<file path="config.mk">
export PLATFORM = ihp-sg13g2
export DESIGN_NAME = inst_fetch_unit
export DESIGN_NICKNAME = d
export VERILOG_FILES = /design/src/rtl/inst_fetch_unit_pkg.sv /design/src/rtl/inst_fetch_unit_next_pc_calc.sv /design/src/rtl/inst_fetch_unit.sv
export SDC_FILE = /design/constraint.sdc
export NUM_CORES = 1
export LEC_CHECK = 0
export BUFFER_PORTS_ARGS = -buffer_cell sg13g2_buf_2
export CORE_MARGIN = 22
export CORE_UTILIZATION = 45
export CTS_CLUSTER_DIAMETER = 80
export DETAILED_ROUTE_END_ITERATION = 6
export HOLD_SLACK_MARGIN = 0.08
export PLACE_DENSITY = 0.69
export SLEW_MARGIN = 20
export SYNTH_ARGS = -nofsm -noshare
export SYNTH_HDL_FRONTEND = slang
export SYNTH_SLANG_ARGS = --single-unit
</file>
<file path="constraint.sdc">
create_clock -name clk -period 2.5 [get_ports clk]
set_clock_uncertainty 0.15 [all_clocks]
set_input_delay 0.25 -clock clk [delete_from_list [all_inputs] [get_ports clk]]
set_output_delay 0.25 -clock clk [all_outputs]
set_load 0.03 [all_outputs]
</file>
<file path="src/rtl/inst_fetch_unit_pkg.sv">
// rtl/inst_fetch_unit_pkg.sv - opcode, PcSrc and fetch-state definitions shared with the controller
package inst_fetch_unit_pkg;

  localparam logic [3:0] OP_LOAD  = 4'd0;
  localparam logic [3:0] OP_STORE = 4'd1;
  localparam logic [3:0] OP_JUMP  = 4'd2;
  localparam logic [3:0] OP_BEQ   = 4'd4;
  localparam logic [3:0] OP_RTYPE = 4'd8;
  localparam logic [3:0] OP_ADDI  = 4'd12;
  localparam logic [3:0] OP_SUBI  = 4'd13;
  localparam logic [3:0] OP_ANDI  = 4'd14;
  localparam logic [3:0] OP_ORI   = 4'd15;

  localparam logic [1:0] PCSRC_SEQ  = 2'd0;
  localparam logic [1:0] PCSRC_JUMP = 2'd1;

  typedef enum logic [1:0] {
    IDLE  = 2'd0,
    FETCH = 2'd1,
    ISSUE = 2'd2
  } fetch_state_e;

endpackage

</file>
<file path="src/rtl/inst_fetch_unit_next_pc_calc.sv">
// rtl/inst_fetch_unit_next_pc_calc.sv - combinational next-PC selection (sequential, jump, beq)
module inst_fetch_unit_next_pc_calc
  import inst_fetch_unit_pkg::*;
#(
  parameter int PC_W = 12
) (
  input  logic [PC_W-1:0] pc,
  input  logic [PC_W-1:0] inst_field,
  input  logic [1:0]      pc_src,
  input  logic            branch,
  input  logic            zero,
  output logic [PC_W-1:0] next_pc,
  output logic            illegal
);

  logic [PC_W-1:0] seq_pc;
  logic [PC_W-1:0] br_off;

  // Arithmetic is PC_W wide so every target wraps modulo 2^PC_W.
  always_comb begin
    seq_pc  = pc + PC_W'(1);
    br_off  = {{(PC_W-8){inst_field[7]}}, inst_field[7:0]};
    illegal = pc_src[1];
    if (pc_src == PCSRC_JUMP) begin
      next_pc = inst_field;
    end else if (branch && zero) begin
      next_pc = seq_pc + br_off;
    end else begin
      next_pc = seq_pc;
    end
  end

endmodule

</file>
<file path="src/rtl/inst_fetch_unit.sv">
// rtl/inst_fetch_unit.sv - PC holder, instruction-memory fetcher and decoder-side issue handshake
module inst_fetch_unit
  import inst_fetch_unit_pkg::*;
#(
  parameter int              PC_W     = 12,
  parameter int              INST_W   = 16,
  parameter logic [PC_W-1:0] RESET_PC = '0
) (
  input  logic              clk,
  input  logic              rst_n,
  output logic              imem_req,
  output logic [PC_W-1:0]   imem_addr,
  input  logic              imem_ack,
  input  logic [INST_W-1:0] imem_rdata,
  output logic [INST_W-1:0] inst,
  output logic              inst_valid,
  input  logic              inst_ready,
  output logic [PC_W-1:0]   pc,
  input  logic [1:0]        pc_src,
  input  logic              branch,
  input  logic              zero,
  input  logic              halt,
  output logic [15:0]       retired_cnt,
  output logic              illegal_pcsrc
);

  fetch_state_e      state_q, state_d;
  logic [PC_W-1:0]   pc_q, pc_d, next_pc;
  logic [INST_W-1:0] inst_q, inst_d;
  logic [15:0]       retired_q, retired_d;
  logic              illegal_q, illegal_d, next_illegal;

  inst_fetch_unit_next_pc_calc #(.PC_W(PC_W)) u_next_pc (
    .pc         (pc_q),
    .inst_field (inst_q[PC_W-1:0]),
    .pc_src     (pc_src),
    .branch     (branch),
    .zero       (zero),
    .next_pc    (next_pc),
    .illegal    (next_illegal)
  );

  always_comb begin
    state_d    = state_q;
    pc_d       = pc_q;
    inst_d     = inst_q;
    retired_d  = retired_q;
    illegal_d  = illegal_q;
    imem_req   = 1'b0;
    inst_valid = 1'b0;
    unique case (state_q)
      IDLE: begin
        if (!halt) state_d = FETCH;
      end
      FETCH: begin
        // halt is deliberately not consulted: a started fetch always completes.
        imem_req = 1'b1;
        if (imem_ack) begin
          inst_d  = imem_rdata;
          state_d = ISSUE;
        end
      end
      ISSUE: begin
        inst_valid = 1'b1;
        if (inst_ready) begin
          pc_d      = next_pc;
          retired_d = retired_q + 16'd1;
          illegal_d = illegal_q | next_illegal;
          state_d   = halt ? IDLE : FETCH;
        end
      end
      default: state_d = IDLE;
    endcase
  end

  always_ff @(posedge clk or negedge rst_n) begin
    if (!rst_n) begin
      state_q   <= IDLE;
      pc_q      <= RESET_PC;
      inst_q    <= '0;
      retired_q <= '0;
      illegal_q <= 1'b0;
    end else begin
      state_q   <= state_d;
      pc_q      <= pc_d;
      inst_q    <= inst_d;
      retired_q <= retired_d;
      illegal_q <= illegal_d;
    end
  end

  assign imem_addr     = pc_q;
  assign pc            = pc_q;
  assign inst          = inst_q;
  assign retired_cnt   = retired_q;
  assign illegal_pcsrc = illegal_q;

endmodule
</file>
<file path="ihp-sg13g2_excerpts/config.mk">
# From ihp-sg13g2/config.mk (excerpt)
# A value set with ?= is a default, which the design's own settings replace.
export DONT_USE_CELLS += \
sg13g2_lgcp_1 \
sg13g2_sighold \
sg13g2_slgcp_1 \
sg13g2_dfrbp_2
export MIN_ROUTING_LAYER    ?= Metal2
export MAX_ROUTING_LAYER    ?= Metal5
</file>
<file path="ihp-sg13g2_excerpts/tech.lef">
# From ihp-sg13g2/lef/sg13g2_tech.lef (excerpt)
LAYER Metal1
  TYPE ROUTING ;
  DIRECTION HORIZONTAL ;
  PITCH 0.42 ;
  WIDTH 0.16 ;
END Metal1
LAYER Metal2
  TYPE ROUTING ;
  DIRECTION VERTICAL ;
  PITCH 0.48 ;
  WIDTH 0.20 ;
END Metal2
LAYER Metal3
  TYPE ROUTING ;
  DIRECTION HORIZONTAL ;
  PITCH 0.42 ;
  WIDTH 0.20 ;
END Metal3
LAYER Metal4
  TYPE ROUTING ;
  DIRECTION VERTICAL ;
  PITCH 0.48 ;
  WIDTH 0.20 ;
END Metal4
LAYER Metal5
  TYPE ROUTING ;
  DIRECTION HORIZONTAL ;
  PITCH 0.42 ;
  WIDTH 0.20 ;
END Metal5
# From ihp-sg13g2/lef/sg13g2_stdcell.lef (excerpt)
SITE CoreSite
  CLASS CORE ;
  SIZE 0.48 BY 3.78 ;
END CoreSite
</file>
<file path="ihp-sg13g2_excerpts/setRC.tcl">
# From ihp-sg13g2/setRC.tcl (excerpt)
# kohm/um and pF/um, for estimates until the routed wires are extracted.
set_layer_rc -layer Metal2 -resistance 2.53519E-03 -capacitance 1.69121E-04
set_layer_rc -layer Metal3 -resistance 1.54329E-03 -capacitance 1.82832E-04
set_layer_rc -layer Metal4 -resistance 6.31424E-04 -capacitance 1.66454E-04
set_layer_rc -layer Metal5 -resistance 6.84051E-04 -capacitance 8.57431E-05
set_wire_rc -signal -resistance 2.07259E-03 -capacitance 1.73072E-04
set_wire_rc -clock -resistance 2.48603E-03 -capacitance 1.44812E-04
</file>
<file path="ihp-sg13g2_excerpts/cells.lib">
/* An excerpt, not the whole library; the values are those that the flow read. It holds, for a
   selection of cell families, the type with the most instances after synthesis of run 1. It also
   covers part of the worst setup path after synthesis of run 1. Some of that path's arcs have their
   delay table, with only the index points near the path's slews and loads. Where several tables fit
   an arc's edges, the slowest sets its delay; tables that set no delay on this path are left out.
   Further tables are examples, with their first few index points only. Other cells, attributes and
   tables are omitted. */
/* ihp-sg13g2/lib/sg13g2_stdcell_typ_1p20V_25C.lib */
library (sg13g2_stdcell_typ_1p20V_25C) {
  delay_model : table_lookup;
  capacitive_load_unit (1,pf);
  leakage_power_unit : "1pW";
  time_unit : "1ns";
  voltage_unit : "1V";
  nom_temperature : 25;
  nom_voltage : 1.2;
  operating_conditions (sg13g2_stdcell_typ_1p20V_25C) {
    process : 1;
    temperature : 25;
    voltage : 1.2;
  }
  power_lut_template (POWER_7x7ds1) {
    variable_1 : input_transition_time;
    variable_2 : total_output_net_capacitance;
  }
  lu_table_template (TIMING_DELAY_7x7ds1) {
    variable_1 : input_net_transition;
    variable_2 : total_output_net_capacitance;
  }
  power_lut_template (passive_POWER_7x1ds1) {
    variable_1 : input_transition_time;
  }
  cell (sg13g2_a221oi_1) {
    area : 14.5152;
    pin (Y) {
      direction : "output";
      function : "!((A1*A2)+(B1*B2)+C1)";
      timing () {
        related_pin : "A1";
        timing_sense : negative_unate;
        timing_type : combinational;
        when : "(A2 * B1 * !B2 * !C1)";
        cell_rise (TIMING_DELAY_7x7ds1) {
          index_1 ("0.0186, 0.0966, 0.174");
          index_2 ("0.001, 0.0234, 0.039");
          values ( \
            "0.10679, 0.30735, 0.444921", \
            "0.135137, 0.3378, 0.475713", \
            "0.154811, 0.360753, 0.498959" \
          );
        }
      }
    }
    pin (A1) {
      direction : "input";
      capacitance : 0.00296655;
      rise_capacitance : 0.00294125;
      fall_capacitance : 0.00299185;
    }
    pin (A2) {
      direction : "input";
      capacitance : 0.00300247;
      rise_capacitance : 0.00305076;
      fall_capacitance : 0.00295419;
    }
    pin (B1) {
      direction : "input";
      capacitance : 0.00292453;
      rise_capacitance : 0.00291621;
      fall_capacitance : 0.00293285;
    }
    pin (B2) {
      direction : "input";
      capacitance : 0.00302059;
      rise_capacitance : 0.00308525;
      fall_capacitance : 0.00295594;
    }
    pin (C1) {
      direction : "input";
      capacitance : 0.0028559;
      rise_capacitance : 0.00293337;
      fall_capacitance : 0.00277843;
    }
  }
  cell (sg13g2_dfrbpq_1) {
    area : 48.9888;
    cell_leakage_power : 510.516;
    pin (Q) {
      direction : "output";
      function : "IQ";
      timing () {
        related_pin : "CLK";
        timing_sense : non_unate;
        timing_type : rising_edge;
        cell_rise (TIMING_DELAY_7x7ds1) {
          index_1 ("0.0186, 0.0966");
          index_2 ("0.0234, 0.039, 0.0648");
          values ( \
            "0.221556, 0.264872, 0.336742", \
            "0.259702, 0.303134, 0.374646" \
          );
        }
      }
    }
    pin (CLK) {
      direction : "input";
      capacitance : 0.00276968;
      rise_capacitance : 0.00296935;
      fall_capacitance : 0.00253673;
      internal_power () {
        rise_power (passive_POWER_7x1ds1) {
          index_1 ("0.0186, 0.0966");
          values ( \
            "0.0110468, 0.0106605" \
          );
        }
      }
    }
    pin (D) {
      direction : "input";
      capacitance : 0.00141962;
      rise_capacitance : 0.00140953;
      fall_capacitance : 0.00142972;
    }
    pin (RESET_B) {
      direction : "input";
      capacitance : 0.00508666;
      rise_capacitance : 0.00509659;
      fall_capacitance : 0.00507838;
    }
    ff (IQ,IQN) {
      clear : "RESET_B'";
      clocked_on : "CLK";
      next_state : "D";
    }
  }
  cell (sg13g2_nand2_1) {
    area : 7.2576;
    cell_leakage_power : 81.2456;
    pin (Y) {
      direction : "output";
      function : "!(A*B)";
    }
    pin (A) {
      direction : "input";
      capacitance : 0.00288593;
      rise_capacitance : 0.00292764;
      fall_capacitance : 0.00284422;
    }
    pin (B) {
      direction : "input";
      capacitance : 0.00297812;
      rise_capacitance : 0.00309603;
      fall_capacitance : 0.0028602;
    }
  }
  cell (sg13g2_nand2b_1) {
    area : 9.072;
    pin (Y) {
      direction : "output";
      function : "!(!A_N*B)";
      timing () {
        related_pin : "A_N";
        timing_sense : positive_unate;
        timing_type : combinational;
        cell_rise (TIMING_DELAY_7x7ds1) {
          index_1 ("0.0966, 0.174");
          index_2 ("0.001, 0.0234");
          values ( \
            "0.0854411, 0.151485", \
            "0.106475, 0.173123" \
          );
        }
      }
    }
    pin (A_N) {
      direction : "input";
      capacitance : 0.00224218;
      rise_capacitance : 0.0022721;
      fall_capacitance : 0.00221226;
    }
    pin (B) {
      direction : "input";
      capacitance : 0.00302537;
      rise_capacitance : 0.00314371;
      fall_capacitance : 0.00290704;
    }
  }
  cell (sg13g2_o21ai_1) {
    area : 9.072;
    cell_leakage_power : 126.64;
    pin (Y) {
      direction : "output";
      function : "!((A1+A2)*B1)";
      internal_power () {
        related_pin : "B1";
        rise_power (POWER_7x7ds1) {
          index_1 ("0.0186, 0.0966");
          index_2 ("0.001, 0.0234, 0.039");
          values ( \
            "0.00172614, 0.00224959, 0.00224182", \
            "0.00156982, 0.00200902, 0.00204874" \
          );
        }
      }
    }
    pin (A1) {
      direction : "input";
      capacitance : 0.00337155;
      rise_capacitance : 0.00346418;
      fall_capacitance : 0.00327892;
    }
    pin (A2) {
      direction : "input";
      capacitance : 0.0033406;
      rise_capacitance : 0.00352754;
      fall_capacitance : 0.00315366;
    }
    pin (B1) {
      direction : "input";
      capacitance : 0.00320963;
      rise_capacitance : 0.00329962;
      fall_capacitance : 0.00311964;
    }
  }
  cell (sg13g2_xnor2_1) {
    area : 14.5152;
    pin (Y) {
      direction : "output";
      function : "!(A^B)";
      timing () {
        related_pin : "B";
        timing_sense : non_unate;
        timing_type : combinational;
        cell_rise (TIMING_DELAY_7x7ds1) {
          index_1 ("0.0186, 0.0966");
          index_2 ("0.001, 0.0234");
          values ( \
            "0.04714, 0.18021", \
            "0.0754391, 0.216223" \
          );
        }
      }
    }
    pin (A) {
      direction : "input";
      capacitance : 0.00562179;
      rise_capacitance : 0.00565498;
      fall_capacitance : 0.0055886;
    }
    pin (B) {
      direction : "input";
      capacitance : 0.00508831;
      rise_capacitance : 0.00510961;
      fall_capacitance : 0.00506701;
    }
  }
}
</file>
Word level (Yosys, flattened, before mapping) --
Index checks and enable logic that the tools add are counted.
Word-level totals: output and inout bits 59, register bits 47, logic and storage cells 29, bits of input ports 25
Operators by class: add/sub/neg operators 3, reductions and logical operators 5, equal/unequal tests 6, muxes and demuxes 9, bitwise operators 1
Operators by type and width (number):
- 12-bit two-way mux | 2
- 16-bit by 1-bit adder with 16-bit output, second input constant | 1
- 12-bit by 1-bit adder with 12-bit output, second input constant | 1
- 12-bit adder | 1
- 2-bit two-way mux | 3
- 2-bit != test, second input constant | 3
- 2-bit one-hot mux with 3 select lines | 1
- 2-bit by 1-bit == test with 1-bit output, second input constant | 2
- 2-bit AND reduction | 2
- 1-bit two-way mux | 3
- 3-bit AND reduction | 1
- 2-bit == test, second input constant | 1
- 2-bit zero test | 1
- 1-bit logical AND | 1
- 1-bit bitwise OR | 1

Longest topological paths before layout --
Gate-level depths: netlist of run 1.
depth in word-level cells 4, depth in mapped cells 12, depth with buffers taken out 10

By module --
From an unflattened synthesis of run 1, not the netlist that was laid out.
Second synthesis, totals: cells, all modules 345, area total of the unflattened synthesis 5575.5 um^2
Modules (own cells, without submodules):
- inst_fetch_unit | cells each 139, instances 1, area an instance 3469.1 um^2
- inst_fetch_unit_next_pc_calc | cells each 206, instances 1, area an instance 2106.3 um^2

Least setup slack after synthesis of run 1 --
Ideal clock, no wire load.
kind flip-flop to flip-flop, start register pc_q[3] (netlist: imem_addr[3]), end register pc_q[11] (netlist: imem_addr[11]), data arrival time 2.024 ns, path slack 0.207 ns, setup time 0.119 ns, data required time 2.231 ns, clock period less this slack 2.293 ns, stages on the path, launching flop included 12, path through dfrbpq_1 -> buf_8 -> nand4_1 -> nor2_2 -> nand2_2 -> xnor2_1 -> a221oi_1 -> nor4_1 -> and4_1 -> a22oi_1 -> a221oi_1 -> nand2b_1
Between the ends: cells in the longest elaborated chain, start to end 4
RTL lines:
- start, declared | RTL line inst_fetch_unit.sv:28 | logic [PC_W-1:0] pc_q, pc_d, next_pc;
- start signal, assigned | RTL line inst_fetch_unit.sv:85 | pc_q <= pc_d;
- 12-bit by 1-bit adder with 12-bit output * | RTL line inst_fetch_unit_next_pc_calc.sv:21 | seq_pc = pc + PC_W'(1);
- 12-bit adder | RTL line inst_fetch_unit_next_pc_calc.sv:27 | next_pc = seq_pc + br_off;
- 12-bit two-way mux * | RTL line inst_fetch_unit_next_pc_calc.sv:26 | end else if (branch && zero) begin
- 12-bit two-way mux * | RTL line inst_fetch_unit_next_pc_calc.sv:24 | if (pc_src == PCSRC_JUMP) begin
Every way passes the cells marked *; elsewhere a longest branch is shown, timed or not. A chain may end at the register's enable or synchronous reset.

Worst setup path after layout of run 1 --
start register pc_q[0] (netlist: imem_addr[0]), end register pc_q[11] (netlist: imem_addr[11])
The elaborated chain is that of the path after synthesis.

Cells and area after synthesis of run 1, for the excerpt's cell types --
Cells by type:
- dfrbpq_1 | number 47, area of all instances 2302.5 um^2
- o21ai_1 | number 46, area of all instances 417.3 um^2
- nand2_1 | number 32, area of all instances 232.2 um^2
- xnor2_1 | number 18, area of all instances 261.3 um^2
- a221oi_1 | number 10, area of all instances 145.2 um^2
- nand2b_1 | number 9, area of all instances 81.6 um^2
- types not in the excerpt (29) | number 208, area of all instances 2169.6 um^2
- total | number 370, area of all instances 5609.7 um^2

Worst setup path after synthesis of run 1, arc by arc --
Ideal clock, no wire load.
Start of the path: kind flip-flop to flip-flop, clock arrival at the launching flip-flop 0.0000 ns
Arc by arc:
- dfrbpq_1 | timing arc CLK -> Q, edges rise -> rise, input slew 0.0000 ns, fanout 3, load 0.0410 pF, cell delay 0.2613 ns, output arrival 0.2613 ns
- buf_8 | timing arc A -> X, edges rise -> rise, input slew 0.1736 ns, fanout 9, load 0.0292 pF, cell delay 0.1296 ns, output arrival 0.3910 ns
- nand4_1 | timing arc D -> Y, edges rise -> fall, input slew 0.0351 ns, fanout 6, load 0.0203 pF, cell delay 0.2426 ns, output arrival 0.6336 ns
- nor2_2 | timing arc B -> Y, edges fall -> rise, input slew 0.2649 ns, fanout 8, load 0.0290 pF, cell delay 0.2076 ns, output arrival 0.8412 ns
- nand2_2 | timing arc B -> Y, edges rise -> fall, input slew 0.1774 ns, fanout 1, load 0.0051 pF, cell delay 0.0828 ns, output arrival 0.9240 ns
- xnor2_1 | timing arc B -> Y, edges fall -> rise, input slew 0.0545 ns, fanout 5, load 0.0149 pF, cell delay 0.1448 ns, output arrival 1.0688 ns
- a221oi_1 | timing arc A2 -> Y, edges rise -> fall, input slew 0.1662 ns, fanout 5, load 0.0146 pF, cell delay 0.1782 ns, output arrival 1.2470 ns
- nor4_1 | timing arc B -> Y, edges fall -> rise, input slew 0.1625 ns, fanout 3, load 0.0090 pF, cell delay 0.2468 ns, output arrival 1.4938 ns
- and4_1 | timing arc D -> X, edges rise -> rise, input slew 0.2194 ns, fanout 2, load 0.0054 pF, cell delay 0.2141 ns, output arrival 1.7080 ns
- a22oi_1 | timing arc A2 -> Y, edges rise -> fall, input slew 0.0520 ns, fanout 2, load 0.0059 pF, cell delay 0.0827 ns, output arrival 1.7907 ns
- a221oi_1 | timing arc A1 -> Y, edges fall -> rise, input slew 0.0940 ns, fanout 1, load 0.0023 pF, cell delay 0.1457 ns, output arrival 1.9364 ns
- nand2b_1 | timing arc A_N -> Y, edges rise -> rise, input slew 0.0999 ns, fanout 1, load 0.0014 pF, cell delay 0.0876 ns, output arrival 2.0239 ns
End of the path: data arrival time 2.0239 ns, data required time 2.2306 ns, path slack 0.2068 ns

==> metrics.md, run 1 <==
| Metric | Value |
|---|---|
| 1st-pass router iterations | 4 |
| Largest net degree at the start of global routing | 9 |
| Share of the synthesized area in the top cell type | 41.04% |
| Routed vias | 3006 |
| Number of port buffers | 83 |
| Final antenna-violating net count | 0 |
| Total die area | 0.02423 mm² |
| Final Non-Filler Cells | 485 |
| Max-fanout violation count | 0 |
| DIE WIDTH | 155.7 µm |
| Mapped Cells | 370 |
| Critical path type | register to register |
| CTS H-tree depth | 3 |
| Global-route wire length before repair | 19660 µm |
| Seq/Total Area, Yosys | 41.04% |
| Layout Nets | 511 |
| Critical path required time | 2470 ps |
| Ports | 84 |
| Final-layout fill cell count | 674 |
| Tightest Pin Transition | 300.5 ps |
| Reg2reg start | imem_addr[0] |
| Placed cell count | 455 |
| Floorplan row count | 29 |
| Worst Path Max Fanout | 8 |
| Critical Path AT | 2290 ps |
| Total Routing Usage GR | 7.039% |
| Outcome | finished clean |
| Final Hold Vio Count | 0 |
| Yosys cell types | 35 |
| Clk slew on worst S/H paths | 50 ps |
| Count leader, synth | dfrbpq_1 |
| Unrepaired setup endpoints after global routing | false |
| Synth top cells by count | 47 x dfrbpq_1, 46 x o21ai_1, 32 x nand2_1 |
| Slowest stage delay, CP | 310 ps |
| Largest cells by area after synthesis | dfrbpq_1 41%, o21ai_1 7.4%, mux2_1 5.5% |
| Final WS setup | 181.1 ps |
| Vias in the first global route | 3025 |
| Max cap viols | 0 |
| Critical Path Slowest Stage Cell | nor4_1 |
| Worst-skew pair later-pin latency | 230 ps |
| CTS tree | built |
| Core area | 0.01221 mm² |
| Final period utilization | 92.76% |
| # Taps | 0 |
| Post-synthesis register bit count | 47 |
| Crit start category | register |
| Vias/cell | 6.198 |
| Final setup vio count | 0 |
| Instance count on the critical path | 10 |
| Crit path capture type | register |
| Most frequent CP cell | a221oi_1 |
| Worst path cell trace | and2_1, a221oi_1, a21oi_1, nor3_1, a221oi_1, nor4_1, and4_1, a22oi_1, a221oi_1, nand2b_1 |
| Max VDD drop | 5.686 mV |
| Dominant synthesized flop cell | dfrbpq_1 |
| R2R Path End | imem_addr[11] |
| Clk buf depth | 2 |
| Layout cell share with drive strength beyond 1 | 21.24% |
| Post-synthesis average cell area | 15.16 µm² |
| Detailed-route wire length per cell | 25.67 µm |
| Drt initial violations | 171 |
| Leak | 380.2 nW |
| Final worst path period need | 2319 ps |
| FF-to-FF setup slack | 180 ps |
| FMAX | 0.4312 GHz |
| Power per standard cell area | 516.2 mW/mm² |
| Total CTS buffers | 9 |
| Synth warn | 1 |
| TritonCTS Sinks | 47 |
| Dpl hpwl | 9770 µm |
| Initial Util | 45.96% |
| Initial antenna violation count | 0 |
| Final TNS setup | 0 ps |
| HP Class | primary input to async pin |
| Synth area leader | dfrbpq_1 |
| Area Growth Syn to Fin | 20.63% |
| Pre-CTS setup slack | 231.3 ps |
| Clk root buf | buf_4 |
| Rel. slew slack | 88.02% |
| Final Max Slew Viols | 0 |
| CP delay by family, top | simple AND/OR/NAND/NOR gates |
| Drc violations | 0 |
| Antenna cells | 0 |
| Routed WL | 12450 µm |
| Placer Congestion | 0.5318 |
| CP Buf/Inv Count | 0 |
| Post-Syn Area | 0.005610 mm² |
| Post-layout util | 55.44% |
| Cells on worst reg2reg path | 10 |
| Die height | 155.7 µm |
| GR Overflow Total | 0 |
| Final Total Pwr | 3.493 mW |
| Syn_nets | 395 |
==> power by group <==
part / switching, mW / internal, mW / total (mW)
combinational: 1.01 / 0.650 / 1.66
sequential: 0.189 / 1.34 / 1.53
clock: 0.168 / 0.134 / 0.302
==> worst max path at each step <==
stage                            start             to  slack (ps)
after floorplan           imem_addr[3]  imem_addr[11]         210
after detailed placement  imem_addr[0]  imem_addr[11]         230
after CTS                 imem_addr[0]  imem_addr[11]         180
after global placement    imem_addr[0]  imem_addr[11]         270
final                     imem_addr[0]  imem_addr[11]         180
after global routing      imem_addr[0]  imem_addr[11]          10
==> flip-flops by register name, indices dropped and copies added (netlist names) <==
signal	cells
retired_cnt	16
inst	16
state_q	2
illegal_pcsrc	1
imem_addr	12
==> metal layers <==
| metal | global-route usage (%) | part of all wire [%] | wire length, µm |
|---|---|---|---|
| Metal3 | 11.43 | 45 | 5630 |
| Metal5 | 0 | 0.096 | 12 |
| Metal2 | 17.44 | 52 | 6457 |
| Metal4 | 0 | 2.8 | 347 |
==> per-stage QoR <==
step	hold WS [ps]	instance area, µm²
final	104.8	6768
after detailed placement	132.9	6298
after floorplan	161.8	5610
after global routing	89.96	6768
after global placement	121.8	6298
after CTS	95.40	6760
==> repair_timing <==
item	4_1_cts	5_1_grt
endpoints found under the setup margin	0	1
endpoints found under the hold margin	19	0
resized for setup	0	1
hold buffers	20	0
setup buffers	0	0
==> cell type report <==
class	instances	area, µm²	area share [%]
clock buffers	9	130.6	1.930
clock inverters	1	5.443	0.08043
inverters	15	81.65	1.206
multi-input cells	274	2905	42.92
flip-flops and latches	47	2302	34.02
repair buffers	139	1343	19.84
==> kinds of logic after synthesis <==
| group | count (synthesis) | share of synthesized area (%) |
|---|---|---|
| AOI/OAI and AO/OA | 90 | 16.42 |
| xor gates and xnor gates | 23 | 5.951 |
| buffers and inverters | 49 | 7.310 |
| DFF | 47 | 41.04 |
| muxes | 20 | 6.566 |
| and+or+nand+nor | 141 | 22.71 |
==> placed cells by master, fill, tap and decap left out, types with 12 or more instances in the layout <==
master	count
nor2_1	27
dfrbpq_1	47
mux2_1	17
buf_1	35
nand3_1	16
dlygate4sd3_1	20
nand2_1	32
nor3_1	12
inv_1	16
a21oi_1	15
buf_2	84
xnor2_1	18
o21ai_1	46
(Power assumes the default switching activity.)
==> inputs of run 2 (changes only) <==
--- a/config.mk
+++ b/config.mk
@@ -5,6 +5,7 @@
 export SDC_FILE = /design/constraint.sdc
 export NUM_CORES = 1
 export LEC_CHECK = 0
+export ABC_CLOCK_PERIOD_IN_PS = 2300
 export BUFFER_PORTS_ARGS = -buffer_cell sg13g2_buf_2
 export CORE_MARGIN = 22
 export CORE_UTILIZATION = 45
==> constraint.sdc (replaced) <==
create_clock -name clk -period 2.3 [get_ports clk]
set_clock_uncertainty 0.15 [all_clocks]
set_input_delay 0.23 -clock clk [delete_from_list [all_inputs] [get_ports clk]]
set_output_delay 0.23 -clock clk [all_outputs]
set_load 0.03 [all_outputs]
==> run 2 against run 1 <==
Global-route usage increased by 0.22 points. Cell count rose by 2.3%. Design area up 1.5%. Non-clock buffer count is 11 higher. Largest power group unchanged. Critical path type unchanged. First-iteration DRC count increased by 2.9%.
==> metrics.md, run 2 (same netlist as run 1, synthesis figures left out) <==
| Metric | Value |
|---|---|
| Worst-skew pair later-pin latency | 230 ps (about the same) |
| DIE WIDTH | 155.7 µm (unchanged) |
| TritonCTS Sinks | 47 (unchanged) |
| Final Non-Filler Cells | 496 (+2.3%) |
| Worst path cell trace | and2_1, a221oi_1, a21oi_1, nor3_1, a221oi_1, buf_1, or4_2, o21ai_1, nand2_1, nor4_1, or4_1 |
| Max VDD drop | 10.51 mV (+85%) |
| Die height | 155.7 µm (unchanged) |
| Final antenna-violating net count | 0 (unchanged) |
| Reg2reg start | imem_addr[1] |
| Number of port buffers | 83 (unchanged) |
| Max-fanout violation count | 0 (unchanged) |
| Most frequent CP cell | a221oi_1 |
| Tightest Pin Transition | 251.7 ps (-48.75 ps) |
| Critical path required time | 2270 ps (-200 ps) |
| Start point of the critical path | imem_addr[1] |
| Switching power | 1.486 mW (+8.9%) |
| Final Max Slew Viols | 0 (unchanged) |
| Rel. slew slack | 89.96% (+1.9 points) |
| Antenna cells | 0 (unchanged) |
| Outcome | finished clean |
| Initial antenna violation count | 0 (unchanged) |
| Largest net degree at the start of global routing | 9 (unchanged) |
| Sequential Power Share | 43.7% (-0.2 points) |
| GR Overflow Total | 0 (unchanged) |
| Total Routing Usage GR | 7.255% (+0.22 points) |
| FMAX | 0.4636 GHz (+7.5%) |
| Unrepaired setup endpoints after global routing | true |
| CTS tree | built |
| Total die area | 0.02423 mm² (unchanged) |
| Slowest stage delay, CP | 250 ps (-60 ps) |
| Drt initial violations | 176 (+2.9%) |
| # Taps | 0 (unchanged) |
| Vias in the first global route | 3066 (+1.4%) |
| CTS H-tree depth | 3 (unchanged) |
| Clk slew on worst S/H paths | 50 ps (about the same) |
| Crit start category | register |
| Clk root buf | buf_4 |
| Final setup vio count | 0 (unchanged) |
| Placed cell count | 464 (+2.0%) |
| Dpl hpwl | 10040 µm (+2.7%) |
| Global-route wire length before repair | 20210 µm (+2.8%) |
| Critical Path Slowest Stage Cell | a221oi_1 |
| R2R Path End | imem_addr[8] |
| Total CTS buffers | 9 (unchanged) |
| Worst Path Max Fanout | 8 (unchanged) |
| Clock power share | 8.5% (-0.2 points) |
| Critical Path AT | 2120 ps (-170 ps) |
| Cells on worst reg2reg path | 11 (+1) |
| Clk buf depth | 2 (unchanged) |
| Crit path capture type | register |
| Hold path cells | 1 |
| Logic pwr share | 47.9% (+0.5 points) |
| Ports | 84 (unchanged) |
| Commonest cells after routing, fill and taps aside | 84 x buf_2, 47 x dfrbpq_1, 46 x o21ai_1 |
| Hold Startpoint | retired_cnt[15] |
| Sw Share | 38.91% (-0.15 points) |
| Final TNS setup | 0 ps (unchanged) |
| Floorplan row count | 29 (unchanged) |
| HP Class | register to register |
| Layout cell share with drive strength beyond 1 | 21.57% (+0.34 points) |
| Vias/cell | 6.151 (-0.75%) |
| Final period utilization | 93.78% (+1.0 points) |
| Hold path endpoint | retired_cnt[15] |
| Placer Congestion | 0.5265 (-1.0%) |
| Power per standard cell area | 555.7 mW/mm² (+7.7%) |
| Detailed-route wire length per cell | 25.85 µm (+0.72%) |
| Leak | 372.6 nW (-2.0%) |
| FF-to-FF setup slack | 140 ps (-40 ps) |
| 1st-pass router iterations | 4 (unchanged) |
| Most common cell after layout, fill and taps aside | buf_2 |
| Drc violations | 0 (unchanged) |
| Initial Util | 45.96% (unchanged) |
| Area Growth Syn to Fin | 22.48% |
| Routed WL | 12820 µm (+3.0%) |
| Final worst path period need | 2157 ps (-162.1 ps) |
| Final Hold Vio Count | 0 (unchanged) |
| Routed vias | 3051 (+1.5%) |
| Core area | 0.01221 mm² (unchanged) |
| Max cap viols | 0 (unchanged) |
| Layout Nets | 522 (+2.2%) |
| Final hold slack | 133.9 ps (+29.19 ps) |
| Critical path type | register to register |
| P_int | 2.332 mW (+9.6%) |
run 2: routing by layer:
layer / track usage (%) / up-vias / routed length, µm
Metal4: 0 / 0 / 414
Metal3: 11.28 / 72 / 5503
Metal2: 18.62 / 1396 / 6904
Metal1: - / 1583 / -
Metal5: 0 / - / 0
run 2: critical path: cells and delay by family, from the launching register on:
family	cells	cell delay, ps
and+or+nand+nor	6	890
DFF	1	240
buffers and inverters	1	130
AOI/OAI and AO/OA	4	630
run 2: worst max path at each step:
stage	endpoint	slack, ps	depth (start not counted)
finish	imem_addr[8]	140	11
global route	retired_cnt[15]	-20	12
CTS	retired_cnt[15]	110	12
detailed placement	imem_addr[11]	180	11
global placement	imem_addr[11]	190	11
floorplan	imem_addr[11]	7	11
run 2: area by class of cell:
class	count	area, µm²
flip-flops and latches	47	2302
clock inverters	1	5.443
clock buffers	9	130.6
multi-input cells	274	2912
repair buffers	150	1439
fillers	686	5336
inverters	15	81.65
run 2: power by group through the flow:
stage	combinational [mW]	sequential [mW]	clock, mW
after floorplan	1.08	1.85	0
final	1.83	1.67	0.323
after detailed placement	1.79	1.68	0
after global routing	1.98	1.70	0.364
after global placement	1.76	1.67	0
after CTS	1.82	1.67	0.335
run 2: stage by stage:
stage	setup slack [ps]	instance area (µm²)	util [%]	power, mW
final	143.2	6871	56.29	3.818
after global routing	-22.24	6871	56.29	4.051
after CTS	106.1	6848	56.09	3.827
after detailed placement	182.1	6369	52.17	3.471
after global placement	188.3	6369	52.17	3.430
after floorplan	6.747	5610	-	2.925
run 2: timing repair:
item / CTS / global route
setup buffers: 0 / 1
endpoints found under the setup margin: 0 / 7
hold buffers: 21 / 0
gates resized for setup: 0 / 4
endpoints found under the hold margin: 25 / 0
==> inputs of run 3 (changes only) <==
--- a/config.mk
+++ b/config.mk
@@ -8,11 +8,11 @@
 export ABC_CLOCK_PERIOD_IN_PS = 2300
 export BUFFER_PORTS_ARGS = -buffer_cell sg13g2_buf_2
 export CORE_MARGIN = 22
-export CORE_UTILIZATION = 45
+export CORE_UTILIZATION = 55
 export CTS_CLUSTER_DIAMETER = 80
 export DETAILED_ROUTE_END_ITERATION = 6
 export HOLD_SLACK_MARGIN = 0.08
-export PLACE_DENSITY = 0.69
+export PLACE_DENSITY = 0.82
 export SLEW_MARGIN = 20
 export SYNTH_ARGS = -nofsm -noshare
 export SYNTH_HDL_FRONTEND = slang
==> run 3 against run 2 <==
Count of clock-buffer cells in the layout unchanged. Highest routed layer is now Metal5. Via count up 3.3%. Total power is 0.96% higher. Register-to-register slack about the same. Sequential cell count unchanged. Combinational power up 2%. Cell count up 1.8%. Worst setup slack improved by 1.2 ps. Maximum frequency about the same. Utilization increased by 14 points. Routed wire length increased by 0.98%. Critical path depth did not move. Largest cell class unchanged.
==> metrics.md, run 3 (same netlist as run 1, synthesis figures left out) <==
| Metric | Value |
|---|---|
| HP Class | register to register |
| CP Buf/Inv Count | 1 (unchanged) |
| Number of port buffers | 83 (unchanged) |
| Die height | 145.0 µm (-6.8%) |
| Final Hold Vio Count | 0 (unchanged) |
| Tightest Pin Transition | 280.6 ps (+28.83 ps) |
| Largest net degree at the start of global routing | 9 (unchanged) |
| Dpl hpwl | 9999 µm (-0.38%) |
| Layout cell share with drive strength beyond 1 | 21.39% (-0.19 points) |
| Placer Congestion | 0.5435 (+3.2%) |
| Worst-skew pair later-pin latency | 240 ps (about the same) |
| Worst path cell trace | nand4_1, nor2_2, nand2_2, xnor2_1, a221oi_1, buf_1, nor2_2, nor3_1, a22oi_1, a221oi_1, nand2b_1 |
| CTS H-tree depth | 3 (unchanged) |
| Clk slew on worst S/H paths | 50 ps (about the same) |
| Final WS setup | 144.3 ps (+1.151 ps) |
| Placed cell count | 468 (+0.86%) |
| Max VDD drop | 5.554 mV (-47%) |
| Antenna cells | 0 (unchanged) |
| Total CTS buffers | 9 (unchanged) |
| Max cap viols | 0 (unchanged) |
| Layout Nets | 531 (+1.7%) |
| Final antenna-violating net count | 0 (unchanged) |
| Global-route wire length before repair | 20170 µm (-0.18%) |
| Worst Path Max Fanout | 8 (unchanged) |
| Routed vias | 3151 (+3.3%) |
| Area Growth Syn to Fin | 23.77% |
| Final-layout fill cell count | 500 (-27%) |
| Power per standard cell area | 555.2 mW/mm² (about the same) |
| Critical path type | register to register |
| FMAX | 0.4639 GHz (about the same) |
| Drc violations | 0 (unchanged) |
| Clk root buf | buf_4 |
| Critical Path Slowest Stage Cell | dfrbpq_1 |
| Core area | 0.009907 mm² (-19%) |
| CP delay by family, top | simple AND/OR/NAND/NOR gates |
| Final TNS setup | 0 ps (unchanged) |
| Vias in the first global route | 3078 (+0.39%) |
| Final worst path period need | 2156 ps (-1.151 ps) |
| Leak | 225.2 nW (-40%) |
| Clk buf depth | 2 (unchanged) |
| GR Overflow Total | 0 (unchanged) |
| Routed WL | 12950 µm (+0.98%) |
| Floorplan row count | 26 (-10%) |
| Max-fanout violation count | 0 (unchanged) |
| Outcome | finished clean |
| DIE WIDTH | 145.0 µm (-6.8%) |
| Slowest stage delay, CP | 250 ps (about the same) |
| Final Non-Filler Cells | 505 (+1.8%) |
| Final setup vio count | 0 (unchanged) |
| Total Routing Usage GR | 8.333% (+1.1 points) |
| TritonCTS Sinks | 47 (unchanged) |
| Final period utilization | 93.73% (about the same) |
| Initial Util | 56.63% (+11 points) |
| 1st-pass router iterations | 5 (+1) |
| Total die area | 0.02102 mm² (-13%) |
| Initial antenna violation count | 0 (unchanged) |
| Critical path required time | 2270 ps (about the same) |
| Detailed-route wire length per cell | 25.64 µm (-0.82%) |
| Vias/cell | 6.240 (+1.4%) |
| Unrepaired setup endpoints after global routing | false |
| Crit path capture type | register |
| Pre-CTS setup slack | 144.8 ps (-37.30 ps) |
| Commonest cells after routing, fill and taps aside | 84 x buf_2, 54 x buf_1, 47 x dfrbpq_1 |
| Critical Path AT | 2130 ps (about the same) |
| Crit start category | register |
| CTS tree | built |
| # Taps | 0 (unchanged) |
| Drt initial violations | 280 (+59%) |
| Rel. slew slack | 88.81% (-1.1 points) |
| Final Max Slew Viols | 0 (unchanged) |
| Most common cell after layout, fill and taps aside | buf_2 |
| Ports | 84 (unchanged) |
## run 3: final timing paths
| check | startpoint | end | slack [ps] | cells after the start |
|---|---|---|---|---|
| max | imem_addr[2] | imem_addr[11] | 140 | 11 |
| max in group asynchronous | rst_n | imem_addr[3] | 1080 | 4 |
| min | retired_cnt[15] | retired_cnt[15] | 130 | 1 |
| min in group asynchronous | rst_n | retired_cnt[5] | 400 | 2 |
| min reg2reg | retired_cnt[15] | retired_cnt[15] | 130 | 1 |
| max reg2reg | imem_addr[2] | imem_addr[11] | 140 | 11 |
## run 3: per-layer routing
metal | vias to the layer above | wire length, µm | track usage [%] | part of all wire [%]
Metal1 | 1603 | - | - | -
Metal2 | 1422 | 6841 | 22.20 | 53
Metal3 | 124 | 5399 | 12.23 | 42
Metal4 | 2 | 698 | 0.1752 | 5.4
Metal5 | - | 7 | 0 | 0.054
## run 3: layout make-up
class / instances / area (µm²) / share of cell area (%)
clock inverters: 1 / 5.443 / 0.07839
clock buffers: 9 / 130.6 / 1.881
flip-flops and latches: 47 / 2302 / 33.16
repair buffers: 159 / 1497 / 21.56
inverters: 15 / 81.65 / 1.176
multi-input cells: 274 / 2927 / 42.15
## run 3: repair_timing
| action | in CTS | in global routing |
|---|---|---|
| hold endpoints to repair | 21 | 0 |
| hold buffers | 21 | 0 |
| setup endpoints to repair | 0 | 8 |
| setup buffers | 0 | 6 |
| resized for setup | 0 | 6 |
## run 3: through the flow
step | instance area, µm² | hold WS (ps) | power [mW] | utilization, %
floorplan | 5610 | 161.8 | 2.925 | -
global placement | 6390 | 121.5 | 3.420 | 64.51
detailed placement | 6390 | 124.7 | 3.467 | 64.51
CTS | 6869 | 137.2 | 3.825 | 69.34
global route | 6944 | 154.2 | 4.075 | 70.09
finish | 6944 | 133.6 | 3.855 | 70.09
## run 3: report_power, final
part           switching, mW  internal (mW)
clock network          0.182          0.145
registers              0.194           1.46
logic                   1.13          0.744
total                   1.50           2.35
